File: src/rtl/alu_op_sequencer.sv
// alu_op_sequencer: issue/collect stage wrapped around a 16-bit ALU slice.
// Takes requests over a valid/ready handshake, drives the ALU, captures its
// flags and returns a registered response. ADD32/SUB32 run as two passes,
// with the low-pass carry-out fed into the high-pass carry-in.
// Optional build macro: ALU_SEQ_STICKY_OVF_EN adds sticky_clr/sticky_ovf.
module alu_op_sequencer #(
    parameter int unsigned ALU_W = 16
) (
    input  logic                 clk,
    input  logic                 rst,
    input  logic                 req_valid,
    output logic                 req_ready,
    input  logic [2:0]           req_cmd,
    input  logic [2*ALU_W-1:0]   req_a,
    input  logic [2*ALU_W-1:0]   req_b,
    output logic                 rsp_valid,
    input  logic                 rsp_ready,
    output logic [2*ALU_W-1:0]   rsp_result,
    output logic                 rsp_cout,
    output logic                 rsp_overflow,
    output logic                 rsp_zero,
    output logic [ALU_W-1:0]     alu_a,
    output logic [ALU_W-1:0]     alu_b,
    output logic                 alu_cin,
    output logic                 alu_less,
    output logic [2:0]           alu_op,
    input  logic [ALU_W-1:0]     alu_result,
    input  logic                 alu_cout,
    input  logic                 alu_overflow,
    input  logic                 alu_zero,
    input  logic                 alu_set
`ifdef ALU_SEQ_STICKY_OVF_EN
    ,
    input  logic                 sticky_clr,
    output logic                 sticky_ovf
`endif
);

    localparam int unsigned DW = 2 * ALU_W;

    typedef enum logic [1:0] {
        S_IDLE = 2'd0,
        S_LO   = 2'd1,
        S_HI   = 2'd2,
        S_RESP = 2'd3
    } state_t;

    typedef enum logic [2:0] {
        CMD_AND   = 3'b000,
        CMD_OR    = 3'b001,
        CMD_ADD   = 3'b010,
        CMD_SUB   = 3'b011,
        CMD_SLT   = 3'b100,
        CMD_ADD32 = 3'b101,
        CMD_SUB32 = 3'b110,
        CMD_CMP   = 3'b111
    } cmd_t;

    typedef enum logic [2:0] {
        OP_AND = 3'b000,
        OP_OR  = 3'b001,
        OP_ADD = 3'b010,
        OP_SUB = 3'b110,
        OP_SLT = 3'b111
    } alu_op_t;

    state_t           state_q, state_d;
    cmd_t             cmd_q,   cmd_d;
    logic [DW-1:0]    a_q,     a_d;
    logic [DW-1:0]    b_q,     b_d;
    logic [DW-1:0]    res_q,   res_d;
    logic             cout_q,  cout_d;
    logic             ovf_q,   ovf_d;
    logic             zero_q,  zero_d;
    alu_op_t          op_sel;

    // Signed less-than correction; alu_set never depends on alu_less, so no loop.
    assign alu_less = alu_set ^ alu_overflow;

    assign alu_op       = op_sel;
    assign rsp_result   = res_q;
    assign rsp_cout     = cout_q;
    assign rsp_overflow = ovf_q;
    assign rsp_zero     = zero_q;

    // State and datapath registers; reset discards any in-flight op or response.
    always_ff @(posedge clk) begin
        if (rst) begin
            state_q <= S_IDLE;
            cmd_q   <= CMD_AND;
            a_q     <= '0;
            b_q     <= '0;
            res_q   <= '0;
            cout_q  <= 1'b0;
            ovf_q   <= 1'b0;
            zero_q  <= 1'b0;
        end else begin
            state_q <= state_d;
            cmd_q   <= cmd_d;
            a_q     <= a_d;
            b_q     <= b_d;
            res_q   <= res_d;
            cout_q  <= cout_d;
            ovf_q   <= ovf_d;
            zero_q  <= zero_d;
        end
    end

    // Next-state, ALU drive and result capture for each pass.
    always_comb begin
        state_d   = state_q;
        cmd_d     = cmd_q;
        a_d       = a_q;
        b_d       = b_q;
        res_d     = res_q;
        cout_d    = cout_q;
        ovf_d     = ovf_q;
        zero_d    = zero_q;
        req_ready = 1'b0;
        rsp_valid = 1'b0;
        alu_a     = '0;
        alu_b     = '0;
        alu_cin   = 1'b0;
        op_sel    = OP_AND;

        case (state_q)
            S_IDLE: begin
                req_ready = 1'b1;
                if (req_valid) begin
                    cmd_d   = cmd_t'(req_cmd);
                    a_d     = req_a;
                    b_d     = req_b;
                    state_d = S_LO;
                end
            end

            S_LO: begin
                alu_a = a_q[ALU_W-1:0];
                alu_b = b_q[ALU_W-1:0];
                case (cmd_q)
                    CMD_AND:   op_sel = OP_AND;
                    CMD_OR:    op_sel = OP_OR;
                    CMD_ADD:   op_sel = OP_ADD;
                    CMD_ADD32: op_sel = OP_ADD;
                    CMD_SLT: begin
                        op_sel  = OP_SLT;
                        alu_cin = 1'b1;
                    end
                    CMD_SUB, CMD_SUB32, CMD_CMP: begin
                        op_sel  = OP_SUB;
                        alu_cin = 1'b1;
                    end
                    default: op_sel = OP_AND;
                endcase

                res_d              = '0;
                res_d[ALU_W-1:0]   = alu_result;
                cout_d             = alu_cout;
                ovf_d              = alu_overflow;
                zero_d             = alu_zero;

                case (cmd_q)
                    CMD_AND, CMD_OR: begin
                        cout_d = 1'b0;
                        ovf_d  = 1'b0;
                    end
                    CMD_SLT: begin
                        cout_d = 1'b0;
                        ovf_d  = 1'b0;
                        zero_d = (alu_result == '0);
                    end
                    CMD_CMP: res_d = '0;
                    default: ;
                endcase

                if (cmd_q == CMD_ADD32 || cmd_q == CMD_SUB32) begin
                    state_d = S_HI;
                end else begin
                    state_d = S_RESP;
                end
            end

            S_HI: begin
                alu_a   = a_q[DW-1:ALU_W];
                alu_b   = b_q[DW-1:ALU_W];
                op_sel  = (cmd_q == CMD_SUB32) ? OP_SUB : OP_ADD;
                // cout_q still holds the low-pass carry here.
                alu_cin = cout_q;
                res_d[DW-1:ALU_W] = alu_result;
                cout_d  = alu_cout;
                ovf_d   = alu_overflow;
                zero_d  = zero_q & alu_zero;
                state_d = S_RESP;
            end

            S_RESP: begin
                rsp_valid = 1'b1;
                if (rsp_ready) begin
                    state_d = S_IDLE;
                end
            end

            default: state_d = S_IDLE;
        endcase
    end

`ifdef ALU_SEQ_STICKY_OVF_EN
    logic sticky_q;

    // Sticky overflow: set by a delivered overflowing response; set beats clear.
    always_ff @(posedge clk) begin
        if (rst) begin
            sticky_q <= 1'b0;
        end else if (state_q == S_RESP && rsp_ready && ovf_q) begin
            sticky_q <= 1'b1;
        end else if (sticky_clr) begin
            sticky_q <= 1'b0;
        end
    end

    assign sticky_ovf = sticky_q;
`endif

endmodule

File: config.mk
export PLATFORM = asap7
export DESIGN_NAME = alu_op_sequencer
export DESIGN_NICKNAME = d
export VERILOG_FILES = /design/src/rtl/alu_op_sequencer.sv
export SDC_FILE = /design/constraint.sdc
export NUM_CORES = 1
export LEC_CHECK = 0
export BUFFER_PORTS_ARGS = -buffer_cell BUFx2_ASAP7_75t_R
export CAP_MARGIN = 20
export CORE_ASPECT_RATIO = 2
export CORE_UTILIZATION = 53
export CORNER = TC
export CTS_CLUSTER_DIAMETER = 30
export CTS_CLUSTER_SIZE = 30
export DETAILED_ROUTE_END_ITERATION = 6
export GPL_TIMING_DRIVEN = 0
export PLACE_DENSITY_LB_ADDON = 0.3
export SYNTH_ARGS = -nofsm -noshare
export SYNTH_HDL_FRONTEND = slang
export SYNTH_SLANG_ARGS = --single-unit
File: constraint.sdc
# times in ps, capacitances in fF
create_clock -name clk -period 270 [get_ports clk]
set_input_delay 54 -clock clk [delete_from_list [all_inputs] [get_ports clk]]
set_output_delay 54 -clock clk [all_outputs]
set_load 5 [all_outputs]
Word-level counts from Yosys, hierarchy flattened
Cells that the tools add are included.
Word-level totals
  output and inout bits: 74
  input port bits: 91
  register bits after elaboration: 104
  word-level logic and storage cells: 55
Cells by class
  multiplexer cells: 21
  reduce and logical (&&, ||, !) cells: 11
  equality and inequality tests: 12
  bitwise gates (word level): 2
Operators by type and width (count)
  case mux 16 bit (2 select lines): 3
  zero test 16 bit: 1
  two-way mux 16 bit: 1
  case mux 3 bit (5 select lines): 1
  equality test 3 bit, second input constant: 4
  case mux 1 bit (2 select lines): 4
  case mux 2 bit (4 select lines): 1
  two-way mux 1 bit: 7
  equality test 3 x 2 -> 1 bit, second input constant: 2
  case mux 3 bit (2 select lines): 1
  OR reduction 3 bit: 2
  equality test 2 bit, second input constant: 2
  two-way mux 2 bit: 2
  inequality test 2 bit, second input constant: 2
  AND reduction 2 bit: 2
  OR reduction 4 bit: 1
  equality test 3 x 1 -> 1 bit, second input constant: 1
  zero test 3 bit: 1
  two-way mux 3 bit: 1
  equality test 2 x 1 -> 1 bit, second input constant: 1
  zero test 2 bit: 1
  nonzero test 2 bit: 1
  OR reduction 2 bit: 1
  AND 1 bit: 1
  other kinds (2): 2

Longest topological paths before layout
Gate-level depths: netlist of run 1.
  depth in word-level cells: 4
  depth in mapped cells: 7

Least setup slack after synthesis of run 1
Ideal clock, no wire load.
  path type: register to output
  start: register state_q[1]
  end: output alu_a[10]
  cell stages (with the launch flop): 7
  slack: 5.7 ps
  arrival time: 210.3 ps
  data required time: 216.0 ps
  cell sequence: DFFHQNx1 BUFx4f INVx1 BUFx3 NAND2x2 BUFx3 OAI22x1
Between the ends
  word-level cells in the longest chain between the ends: 2
  elaborated cells on any way between the ends: 3
  those cells by class: 2 x eq/ne; 1 x mux
Ends and longest elaborated chain
  from (decl): line 67  | state_t state_q, state_d;
  from (signal assigned): line 98  | state_q <= state_d;
  equality test 2 bit / equality test 2 x 1 -> 1 bit (equally long branches): line 126  | case (state_q)
  case mux 16 bit (2 select lines) (*): line 126
  to (decl): line 22  | output logic [ALU_W-1:0] alu_a,
Every way passes the cells marked *; elsewhere a longest branch is shown, timed or not.

Worst setup path in the final report of run 1
  start: register state_q[1]
  end: output alu_b[0]
Between the ends
  word-level cells in the longest chain between the ends: 2
  elaborated cells on any way between the ends: 3
  those cells by class: 2 x eq/ne; 1 x mux
Ends and longest elaborated chain
  equality test 2 bit / equality test 2 x 1 -> 1 bit (equally long branches): line 126
  case mux 16 bit (2 select lines) (*): line 126
  to (decl): line 23  | output logic [ALU_W-1:0] alu_b,
Marked as above.

==> metrics list, run 1 <==
* Status: finished with violations
- Violations in the final reports: setup timing
* DRC viols: 0
- Reg2reg setup slack: a little under 5 ps
* Core occupancy in the finished layout: 0.710
- Leak Pwr: 84.1 nW
- Setup total negative slack on the finished layout was measured at -2012 ps.
- The number of antenna diodes in the final layout is 0.
* Peak VDD IR: 0.00355 V
- Together, buffers and inverters on the worst path number 5.
- Cell count after placement: 777
- For this run, the number of Yosys warnings is 1.
* Setup crit start: state_q[1]
* Number of port buffers: approximately 160
- The cell family contributing the most delay on the critical path is buffers and inverters.
- The final layout contains routed wiring with a total length of ~1800 um.
* Measured slew at the worst slew-check pin: 69.8 ps
* Number of global-route vias before repair: around 5,600
- Die width: 10.1 um
- In the routed layout, each cell is associated on average with a via count of a little under 7.
* Stage delay of the slowest cell on the critical path: 58 ps
- Synthesis instantiated 29 different standard cells from the library.
- The number of clock buffers added by TritonCTS is 9.
* Worst reg2reg path startpoint: state_q[1]
- In the global route stage, overall resource usage came out at 0.119.
- Counting cells, the worst reg-to-reg path comes to 9.
- The total count of hold-check failures in the final report is 0.
* Detailed-route via count: about 5,500
- Of the post-synthesis cell area, the dominant cell type holds 0.438.
- Worst hold stages: 2
* Insertion delay of the later-clocked pin in the worst-skew pair: 65 ps
- Number of filler cells placed in the layout: 682
- No sink is reached through more buffers than the 2 on the longest clock path.
* H-tree depth: 3
* Maximum number of pins on one net before global-route repair: 16
* DPL Wire Length: ~1400 um
- Core area: 128 um^2
- Clk sink count: 104
- The floorplan step defined a die boundary enclosing 183 um^2.
- Data on the critical path is required at its endpoint by about 220 ps.
- Boundary Pins: 165
- Dividing the detail-routed wire length by the instance count gives 2.18 um.
- Crit path cell chain: BUFx6f, BUFx6f, NAND2x2, BUFx6f, BUFx12f, OAI22x1, BUFx3
* Post-layout net count: 783
- Derived from the worst setup path, the maximum achievable clock frequency is slightly above 3000 MHz.
- End point of the most critical hold path: rsp_overflow
* Setup violators final: 37
- In this run the worst hold path is classified as in -> reg.
* Post-layout worst setup margin: -60.2 ps
- The worst hold path begins at rst.
* CTS tree: built
- In this run, synthesis produced a sequential element count of about 100.
- After routing the design area is roughly 91 um^2.
* Data arrival time at the worst-slack endpoint: approximately 280 ps
- Violation count after the first detailed-routing iteration: between 90 and 100
- Seq/Total Area, Yosys: 0.438
- Leaving out fill and tap cells, the most frequent cell in the layout is BUFx2_ASAP7_75t_R.
- The count of nets left with antenna violations once routing finished came out at 0.
- Worst Clk Skew: 4.38 ps
- Layout overhead on the synthesized area: 31.4%
* Post-synthesis net count: 586
- The number of slew-limit violations in the final report came to 0.
- Standard-cell row count: 59
- Detailed-routing iteration count for the pre-antenna-repair pass: 4
- Across all hold checks on the routed design, the worst slack comes to 8.19 ps.
* Global-route wire length before repair: 2710 um
- Summing internal, switching and leakage power gives 1.15 mW.
- The smallest clock period supported by the final layout is computed as 330 ps.
* Clock-pin slew on the worst setup and hold paths: 30 ps
- Top library cells by usage in the layout, fill and taps aside: 145 x BUFx2_ASAP7_75t_R, 104 x DFFHQNx1_ASAP7_75t_R, 67 x OA211x2_ASAP7_75t_R
- Max-cap violations in this run came to 0.
* Placer Congestion: 0.575
- Along the worst path, the maximum fanout reaches 10.
- Post-CTS Hold Buffers: 0
* Endpoint of the worst-slack reg-to-reg timing path: cmd_q[1]
* Leading post-synthesis cells by cell area: DFFHQNx1_ASAP7_75t_R 44%, OA211x2_ASAP7_75t_R 11%, NAND2x1_ASAP7_75t_R 8.6%
* Kind of critical path: reg -> out
- STA classifies the critical path endpoint as a primary output.
* Worst slack, placed: -35.5 ps
- After synthesis the cells add up to 69.3 um^2.
* Setup repair after global routing missed its margin: yes
- Starting utilization of the core area: 0.540
- Max transition margin: 0.782
- In the final layout, the share of cells above drive strength 1 is 0.543.
* Largest area contributor in the netlist: DFFHQNx1_ASAP7_75t_R
- Crit start category: flip-flop
* Cell count after synthesis: 495
* Buffer cell driving the clock tree root: BUFx4_ASAP7_75t_R
- Ratio of total power to cell area: 12,700 nW/um^2
- Global routing finished with a remaining overflow of 0.
- Summing all placed instances gives a cell area of between 80 and 90 um^2.
- The slowest stage of the critical path belongs to the cell DFFHQNx1_ASAP7_75t_R.
* Final cell count without fillers: 814
- The average instance in the mapped netlist occupies 0.140 um^2.
- Dividing the final minimum period by the clock period gives 1.22.
- CP dominant cell by count: BUFx6f_ASAP7_75t_R
- Vertical die dimension: about 18 um
synthesized netlist by cell type:
cell type / instances
AND2x2_ASAP7_75t_R: 49
AND2x4_ASAP7_75t_R: 1
AND3x1_ASAP7_75t_R: 2
AO21x1_ASAP7_75t_R: 23
AO221x1_ASAP7_75t_R: 1
AO22x1_ASAP7_75t_R: 32
AO32x1_ASAP7_75t_R: 1
AOI211x1_ASAP7_75t_R: 1
AOI21x1_ASAP7_75t_R: 3
BUFx12f_ASAP7_75t_R: 3
BUFx2_ASAP7_75t_R: 24
BUFx3_ASAP7_75t_R: 16
BUFx4f_ASAP7_75t_R: 1
BUFx6f_ASAP7_75t_R: 1
DFFHQNx1_ASAP7_75t_R: 104
INVx1_ASAP7_75t_R: 41
NAND2x1_ASAP7_75t_R: 68
NAND2x2_ASAP7_75t_R: 2
NOR2x1_ASAP7_75t_R: 5
OA211x2_ASAP7_75t_R: 67
OA21x2_ASAP7_75t_R: 2
OA22x2_ASAP7_75t_R: 2
OAI21x1_ASAP7_75t_R: 3
OAI22x1_ASAP7_75t_R: 32
OR3x1_ASAP7_75t_R: 2
OR4x1_ASAP7_75t_R: 4
OR5x1_ASAP7_75t_R: 1
XNOR2x2_ASAP7_75t_R: 1
XOR2x2_ASAP7_75t_R: 3
power by group:
group          switching [mW]  internal [mW]
clock                   0.146          0.128
combinational           0.173          0.170
sequential             0.0288          0.508
layer usage:
metal | global-route usage | routed length (um) | vias to the layer above
M6 | 0 | 0 | 0
M4 | 0.0385 | 156 | 103
M7 | 0 | 0 | -
M1 | - | - | 2116
M3 | 0.284 | 986 | 363
M5 | 0.0522 | 113 | 0
M2 | 0.198 | 515 | 2963
logic make-up after synthesis:
| kind of cell | synth area share |
|---|---|
| compound gates | 0.293 |
| simple gates | 0.173 |
| flops | 0.438 |
| buf+inv | 0.0865 |
| xor+xnor | 0.00926 |
what timing repair did:
action / in CTS / in global routing
pin swaps: 8 / 2
resized for setup: 85 / 12
setup endpoints to repair: 38 / 38
setup buffers: 16 / 4
hold endpoints to repair: 0 / 0
gates cloned: 4 / 0
flip-flops by register name, indices dropped and copies added (netlist names):
register and flops:
rsp_overflow 1, rsp_cout 1, a_q 32, cmd_q 3
b_q 32, rsp_zero 1, rsp_result 32, state_q 2
how the worst max path moves through the flow:
stage | end | cells past startpoint
CTS | alu_b[0] | 7
global route | alu_b[0] | 7
floorplan | alu_a[10] | 6
global placement | alu_b[0] | 7
detailed placement | alu_b[0] | 7
finish | alu_b[0] | 7
worst reg2reg max path, stage by stage, from the launching register on:
cell and delay, ps:
DFFHQNx1_ASAP7_75t_R 58, BUFx6f_ASAP7_75t_R 24, BUFx3_ASAP7_75t_R 19, BUFx6f_ASAP7_75t_R 18
AND2x4_ASAP7_75t_R 23, BUFx3_ASAP7_75t_R 21, BUFx3_ASAP7_75t_R 20, BUFx4f_ASAP7_75t_R 23
AO21x1_ASAP7_75t_R 23, OA211x2_ASAP7_75t_R 34
cell type report:
| type | count | area [um^2] | area share |
|---|---|---|---|
| multi-input combinational | 306 | 33.3 | 0.366 |
| sequential | 104 | 30.3 | 0.333 |
| timing repair buffer | 186 | 15.0 | 0.164 |
| buffer | 44 | 5.26 | 0.0578 |
| tap | 118 | 3.44 | 0.0378 |
| inverter | 41 | 1.84 | 0.0202 |
| clock buffer | 14 | 1.82 | 0.0200 |
| clock inverter | 1 | 0.0729 | 0.000801 |
(Power assumes the default switching activity.)
==> run 2, diff against run 1 <==
--- a/config.mk
+++ b/config.mk
@@ -7,13 +7,16 @@
 export LEC_CHECK = 0
 export BUFFER_PORTS_ARGS = -buffer_cell BUFx2_ASAP7_75t_R
 export CAP_MARGIN = 20
+export CELL_PAD_IN_SITES_DETAIL_PLACEMENT = 2
+export CELL_PAD_IN_SITES_GLOBAL_PLACEMENT = 2
 export CORE_ASPECT_RATIO = 2
-export CORE_UTILIZATION = 53
+export CORE_UTILIZATION = 33
 export CORNER = TC
 export CTS_CLUSTER_DIAMETER = 30
 export CTS_CLUSTER_SIZE = 30
 export DETAILED_ROUTE_END_ITERATION = 6
 export GPL_TIMING_DRIVEN = 0
+export HOLD_SLACK_MARGIN = 5.0
 export PLACE_DENSITY_LB_ADDON = 0.3
 export SYNTH_ARGS = -nofsm -noshare
 export SYNTH_HDL_FRONTEND = slang
==> run 2 against run 1 <==
Net effect:
- combinational power hardly changed
- register-to-register slack better by 7 ps
- non-clock buffer count is 4 lower
- fmax is 0.49% lower
- core utilization is 27 points lower
- the flow still finishes with violations (setup timing)
==> metrics list, run 2 (synthesis gave the netlist of run 1 again) <==
- The number of inserted diodes was 0 (unchanged).
- The worst path setup slack after routing is -61.9 ps (was -60.2 ps).
- The maximum vdd ir drop came to 0.00363 V (was 0.00355 V).
- Global-route wire length before repair: 3230 um (was 2710 um)
* Final Hold Vio Count: 0 (unchanged)
* Violations in the final reports: setup timing (unchanged)
- Final worst path period share: 1.23 (was 1.22)
- CP dominant cell by count: BUFx6f_ASAP7_75t_R (unchanged)
- The clock edge transition at the registers on the reported setup and hold paths came to 31 ps (was 30 ps).
* Setup violators final: 38 (was 37)
* Proportion of layout cells with a drive suffix above 1: 0.540 (was 0.543)
- The slowest cell on the critical path was DFFHQNx1_ASAP7_75t_R (unchanged).
- The power density over the cells came to 12,800 nW/um^2 (was 12,700 nW/um^2).
- The detailed-router iteration count before antenna repair was 4 (unchanged).
* Kind of critical path: reg -> out (unchanged)
- Max-cap violations: 0 (unchanged)
- Stage delay of the slowest cell on the critical path: 58 ps (about the same)
- The clock tree skew after final layout came to 4.37 ps (was 4.38 ps).
* Standard-cell row count: 75 (was 59)
- Final instance area: 91.6 um^2 (was 91.1 um^2)
* Clock period minus worst slack: 332 ps (was 330 ps)
- The most common cell after layout, fill and taps aside was BUFx2_ASAP7_75t_R (unchanged).
- Total Wirelength: 2150 um (was 1770 um)
- Kind of end point of the critical path: primary output (unchanged)
* Post-placement cell area: 85.6 um^2 (was 84.7 um^2)
- DRC viols: 0 (unchanged)
- The worst endpoint required time came to 216 ps (about the same).
* Detailed-route via count: 5,294 (was 5,545)
- Leak Pwr: 83.5 nW (was 84.1 nW)
- The number of DRC violations after detailed-routing iteration 0 was 71 (was 95).
- Setup repair after global routing missed its margin: yes (unchanged)
- Hold WC Path Type: in -> reg (unchanged)
- Number of port buffers: 164 (unchanged)
- Maximum number of pins on one net before global-route repair: 17 (was 16)
* Insertion delay of the later-clocked pin in the worst-skew pair: 67 ps (was 65 ps)
- The startpoint type of the worst setup path is a flip-flop (unchanged).
- The total die area came to 275 um^2 (was 183 um^2).
* Status: finished with violations (unchanged)
- Setup total negative slack: -2075 ps (was -2012 ps)
- Worst slack, placed: -45.9 ps (was -35.5 ps)
- Die width: 12.2 um (was 10.1 um)
* Core area: 207 um^2 (was 128 um^2)
- Leftover overflow at the end of global routing: 0 (unchanged)
- Total chip power: 1.17 mW (was 1.15 mW)
- The number of buffers created by CTS was 9 (unchanged).
- The final estimated routing congestion in global placement came to 0.521 (was 0.575).
- Top library cells by usage in the layout, fill and taps aside: 146 x BUFx2_ASAP7_75t_R, 104 x DFFHQNx1_ASAP7_75t_R, 67 x OA211x2_ASAP7_75t_R (was 145 x BUFx2_ASAP7_75t_R, 104 x DFFHQNx1_ASAP7_75t_R, 67 x OA211x2_ASAP7_75t_R).
- The overall die height was 22.5 um (was 18.2 um).
* Clock Tree Buf Depth: 2 (unchanged)
- Starting utilization of the core area: 0.335 (was 0.540)
- The timing-limited maximum frequency is 3010 MHz (was 3030 MHz).
* Remaining number of nets flagged by the antenna check after routing: 0 (unchanged)
- The detailed-route vias per instance was 6.28 (was 6.81).
* Clk sink count: 104 (unchanged)
- The average detailed-routed wire length per instance is 2.55 um (was 2.18 um).
* Crit Path Max Fanout: 10 (unchanged)
* Post-layout net count: 779 (was 783)
* Layout overhead on the synthesized area: 32.3% (was 31.4%)
- Crit path cell chain: BUFx6f, BUFx6f, NAND2x2, BUFx6f, BUFx6f, OAI22x1, BUFx3 (was BUFx6f, BUFx6f, NAND2x2, BUFx6f, BUFx12f, OAI22x1, BUFx3)
- Boundary Pins: 165 (unchanged)
- Number of global-route vias before repair: 5,730 (was 5,561)
- CTS tree: built (unchanged)
- The half-perimeter wire length after detailed placement was 1720 um (was 1380 um).
* Number of filler cells placed in the layout: 1,341 (was 682)
- The measured slew at the worst slew-check pin is 62.2 ps (was 69.8 ps).
- The number of slew-limit violations in the final report came to 0 (unchanged).
* Max transition margin: 0.806 (was 0.782)
- The global-route usage over all layers was 0.0962 (was 0.119).
- The clock root buffer master is BUFx4_ASAP7_75t_R (unchanged).
* Data arrival time at the worst-slack endpoint: 278 ps (was 276 ps)
- The total number of H-tree levels is 3 (unchanged).
[run 2: changes by cell type in the layout (fill, tap and decap cells not counted), sizes merged]
cell  delta
BUF      -4
INV      +1
[run 2: final timing paths]
kind              depth (start not counted)       end       start  slack (ps)
hold / removal                            3  rsp_zero    alu_zero          10
hold reg to reg                           2  rsp_cout    rsp_cout          66
setup / recovery                          7  alu_b[8]  state_q[1]         -62
setup reg to reg                          7   a_q[30]  state_q[1]          11
[run 2: metal layers]
layer	vias to the layer above	routed length [um]	global-route usage
M6	0	0	0
M7	-	0	0
M1	2109	-	-
M3	217	1260	0.242
M4	77	130	0.0296
M5	0	86	0.0312
M2	2891	671	0.154
[run 2: area by class of cell]
cell class,count,area [um^2],share of cell area
Timing Repair Buffer,181,14.4,0.157
Tap cell,150,4.37,0.0477
Sequential cell,104,30.3,0.331
Clock buffer,14,1.87,0.0204
Buffer,45,5.37,0.0586
Inverter,41,1.88,0.0205
Multi-Input combinational cell,306,33.2,0.362
Clock inverter,2,0.190,0.00207
[run 2: what timing repair did]
action,CTS,global route
gates cloned,4,0
setup buffers,12,1
endpoints found under the hold margin,2,0
gates resized for setup,91,8
hold buffers,1,0
pin swaps,14,5
setup endpoints to repair,38,73
[run 2: power by group]
group / switching, mW / internal, mW
Combinational: 0.175 / 0.167
Sequential: 0.0288 / 0.508
Clock: 0.157 / 0.134
Total: 0.361 / 0.809
[run 2: critical path: cells and delay by family (launching register included)]
family          cells  cell delay, ps
buf+inv             5             120
flops               1              58
compound gates      1              16
simple gates        1              10
[run 2: per-stage QoR]
| step | hold WS (ps) | utilization | std cells |
|---|---|---|---|
| 6_report | 10.0 | 0.443 | 843 |
| 2_1_floorplan | 51.2 | - | 495 |
| 3_5_place_dp | 67.0 | 0.414 | 809 |
| 3_3_place_gp | 66.3 | 0.414 | 809 |
| 5_1_grt | 5.11 | 0.443 | 843 |
| 4_1_cts | 6.24 | 0.441 | 842 |
==> run 3, diff against run 2 <==
--- a/config.mk
+++ b/config.mk
@@ -21,3 +21,4 @@
 export SYNTH_ARGS = -nofsm -noshare
 export SYNTH_HDL_FRONTEND = slang
 export SYNTH_SLANG_ARGS = --single-unit
+export TNS_END_PERCENT = 5
==> run 3 against run 2 <==
Net effect:
- the flow still finishes with violations (setup timing)
- critical path depth unchanged
- flip-flop and latch count unchanged
- power fell by 0.46%
- critical path type unchanged
- critical endpoint is now alu_a[13]
- largest power group unchanged
==> metrics list, run 3 (synthesis gave the netlist of run 1 again) <==
- Status: finished with violations (unchanged)
- Violations in the final reports: setup timing (unchanged).
- Worst hold stages: 3 (unchanged)
- Worst-case reg-to-reg path depth: 7 (unchanged)
- Sequential share of power: 0.461 (was 0.459)
- Ratio of total power to cell area: 12,800 nW/um^2 (about the same)
- The number of DRC violations after detailed-routing iteration 0 came to 69 (was 71).
- The routed wire length came to 2150 um (about the same).
- Post-layout net count: 777 (was 779)
- Maximum operating frequency: 3020 MHz (was 3010 MHz)
- The number of buffers between clock root and the deepest sink came to 2 (unchanged).
* Setup repair after global routing missed its margin: yes (unchanged)
- Setup violators final: 38 (unchanged)
- Measured slew at the worst slew-check pin: 74.8 ps (was 62.2 ps)
- The detailed-route vias per instance was 6.27 (was 6.28).
* Endpoint of the worst-slack reg-to-reg timing path: a_q[30] (unchanged)
- Leak Pwr: 82.7 nW (was 83.5 nW)
* Detailed-route via count: 5,271 (was 5,294)
* Most common cell after layout, fill and taps aside: BUFx2_ASAP7_75t_R (unchanged)
* Top library cells by usage in the layout, fill and taps aside: 145 x BUFx2_ASAP7_75t_R, 104 x DFFHQNx1_ASAP7_75t_R, 67 x NAND2x1_ASAP7_75t_R, 67 x OA211x2_ASAP7_75t_R, 58 x BUFx3_ASAP7_75t_R (was 146 x BUFx2_ASAP7_75t_R, 104 x DFFHQNx1_ASAP7_75t_R, 67 x OA211x2_ASAP7_75t_R)
- Insertion delay of the later-clocked pin in the worst-skew pair: 67 ps (about the same)
- Max transition margin: 0.766 (was 0.806)
- Number of pins with negative max-slew slack in the final report: 0 (unchanged)
* DPL Wire Length: 1720 um (unchanged)
- The global-route usage over all layers came to 0.0962 (unchanged).
- The TritonCTS clock tree was built (unchanged).
* Standard-cell row count: 75 (unchanged)
- Remaining number of nets flagged by the antenna check after routing: 0 (unchanged)
- The type of the worst setup path was reg -> out (unchanged).
- The number of buffers created by CTS is 9 (unchanged).
* DRC viols: 0 (unchanged)
- Crit start category: flip-flop (unchanged)
* Proportion of layout cells with a drive suffix above 1: 0.537 (was 0.540)
- The launch point of the worst hold path was alu_zero (unchanged).
* Kind of end point of the critical path: primary output (unchanged)
* Final Hold Vio Count: 0 (unchanged)
- The wire length of the first global-routing pass was 3230 um (about the same).
* H-tree depth: 3 (unchanged)
- Worst Clk Skew: 4.42 ps (was 4.37 ps)
- Setup total negative slack: -2087 ps (was -2075 ps)
- The placement-stage cell area was 85.6 um^2 (unchanged).
- Power share of the clock group: 0.249 (about the same)
- The count of max-cap constraint violations was 0 (unchanged).
* Vertical die dimension: 22.5 um (unchanged)
* Final worst path period share: 1.23 (about the same)
* Core occupancy in the finished layout: 0.441 (was 0.443)
- The reg-to-reg setup timing slack was 10 ps (was 11 ps).
- Hold WC Path Type: in -> reg (unchanged)
- The number of inserted diodes is 0 (unchanged).
- Boundary Pins: 165 (unchanged)
- The time the final worst path needs with I/O delays and setup came to 331 ps (was 332 ps).
* Cell internal power dissipation: 0.805 mW (was 0.809 mW)
- Area of the multi-input gates: 33.2 um^2 (unchanged)
- The worst min-delay path endpoint is rsp_zero (unchanged).
- Part of the total power dissipated in combinational logic: 0.290 (was 0.293)
- Switch Pwr: 0.360 mW (was 0.361 mW)
* FF/Latch Area: 30.3 um^2 (unchanged)
* Switch share: 0.309 (about the same)
* Maximum number of pins on one net before global-route repair: 17 (unchanged)
- The clock root buffer master is BUFx4_ASAP7_75t_R (unchanged).
- Crit Path Max Fanout: 10 (unchanged)
* Number of filler cells placed in the layout: 1,338 (was 1,341)
- Core area: 207 um^2 (unchanged)
- The maximum vdd ir drop is 0.00363 V (about the same).
- The endpoint arrival time on the critical path is 277 ps (was 278 ps).
* Routed WL per cell: 2.55 um (about the same)
* Leftover overflow at the end of global routing: 0 (unchanged)
* Clk sink count: 104 (unchanged)
- The reg-to-reg startpoint is state_q[1] (unchanged).
* Starting utilization of the core area: 0.335 (unchanged)
* Number of global-route vias before repair: 5,733 (was 5,730)
* Detailed-routing iteration count for the pre-antenna-repair pass: 3 (was 4)
- Die width: 12.2 um (unchanged)
- Die area: 275 um^2 (unchanged)
* Clock-pin slew on the worst setup and hold paths: 31 ps (about the same)
- The count of buffers inserted at the top-level ports is 164 (unchanged).
- Placer Congestion: 0.521 (unchanged)
- Layout overhead on the synthesized area: 31.6% (was 32.3%)
- Post-layout worst setup margin: -61.4 ps (was -61.9 ps)
* Final instance area: 91.2 um^2 (was 91.6 um^2)
* Total chip power: 1.16 mW (was 1.17 mW)
* Data required time at the worst endpoint: 216 ps (about the same)
[run 3: repair_timing]
action | CTS | global route
pin swaps | 9 | 3
cloned | 4 | 0
resized for setup | 86 | 6
hold buffers | 1 | 0
setup buffers | 11 | 0
hold endpoints to repair | 2 | 0
endpoints found under the setup margin | 38 | 73
[run 3: power groups by stage]
stage / sequential [mW] / combinational [mW] / clock (mW)
6_report: 0.537 / 0.337 / 0.290
5_1_grt: 0.539 / 0.353 / 0.309
4_1_cts: 0.537 / 0.340 / 0.297
3_5_place_dp: 0.556 / 0.310 / 0
3_3_place_gp: 0.555 / 0.305 / 0
2_1_floorplan: 0.553 / 0.228 / 0
[run 3: stage by stage]
| stage | std cells | hold slack, ps | worst slack, ps |
|---|---|---|---|
| floorplan | 495 | 51.2 | 5.74 |
| global placement | 809 | 66.3 | -43.3 |
| detailed placement | 809 | 67.0 | -45.9 |
| CTS | 841 | 6.24 | -66.1 |
| global route | 841 | 5.11 | -77.5 |
| finish | 841 | 9.50 | -61.4 |
[run 3: worst max path at each step]
stage,startpoint,endpoint,slack [ps],depth (start not counted)
floorplan,state_q[1],alu_a[10],6,6
global placement,state_q[0],alu_b[0],-43,7
detailed placement,state_q[0],alu_a[13],-46,7
CTS,state_q[1],alu_op[2],-66,7
global route,state_q[1],alu_op[2],-77,7
finish,state_q[1],alu_a[13],-61,7
[run 3: routing by layer]
metal,GRT usage,wire [um]
M6,0,0
M2,0.155,668
M7,0,0
M4,0.0295,133
M5,0.0312,86
M3,0.242,1260
[run 3: worst max-delay path, stage by stage (launching register included)]
cell and delay [ps]:
DFFHQNx1_ASAP7_75t_R 58, BUFx6f_ASAP7_75t_R 24, BUFx6f_ASAP7_75t_R 18, NAND2x2_ASAP7_75t_R 10
BUFx6f_ASAP7_75t_R 22, BUFx6f_ASAP7_75t_R 27, OAI22x1_ASAP7_75t_R 15, BUFx3_ASAP7_75t_R 27
[run 3: layout make-up]
| type | instances | share of cell area |
|---|---|---|
| Buffer | 45 | 0.0574 |
| Clock buffer | 14 | 0.0205 |
| Clock inverter | 2 | 0.00208 |
| Inverter | 41 | 0.0206 |
| Multi-Input combinational cell | 306 | 0.364 |
| Sequential cell | 104 | 0.333 |
| Tap cell | 150 | 0.0480 |
| Timing Repair Buffer | 179 | 0.154 |
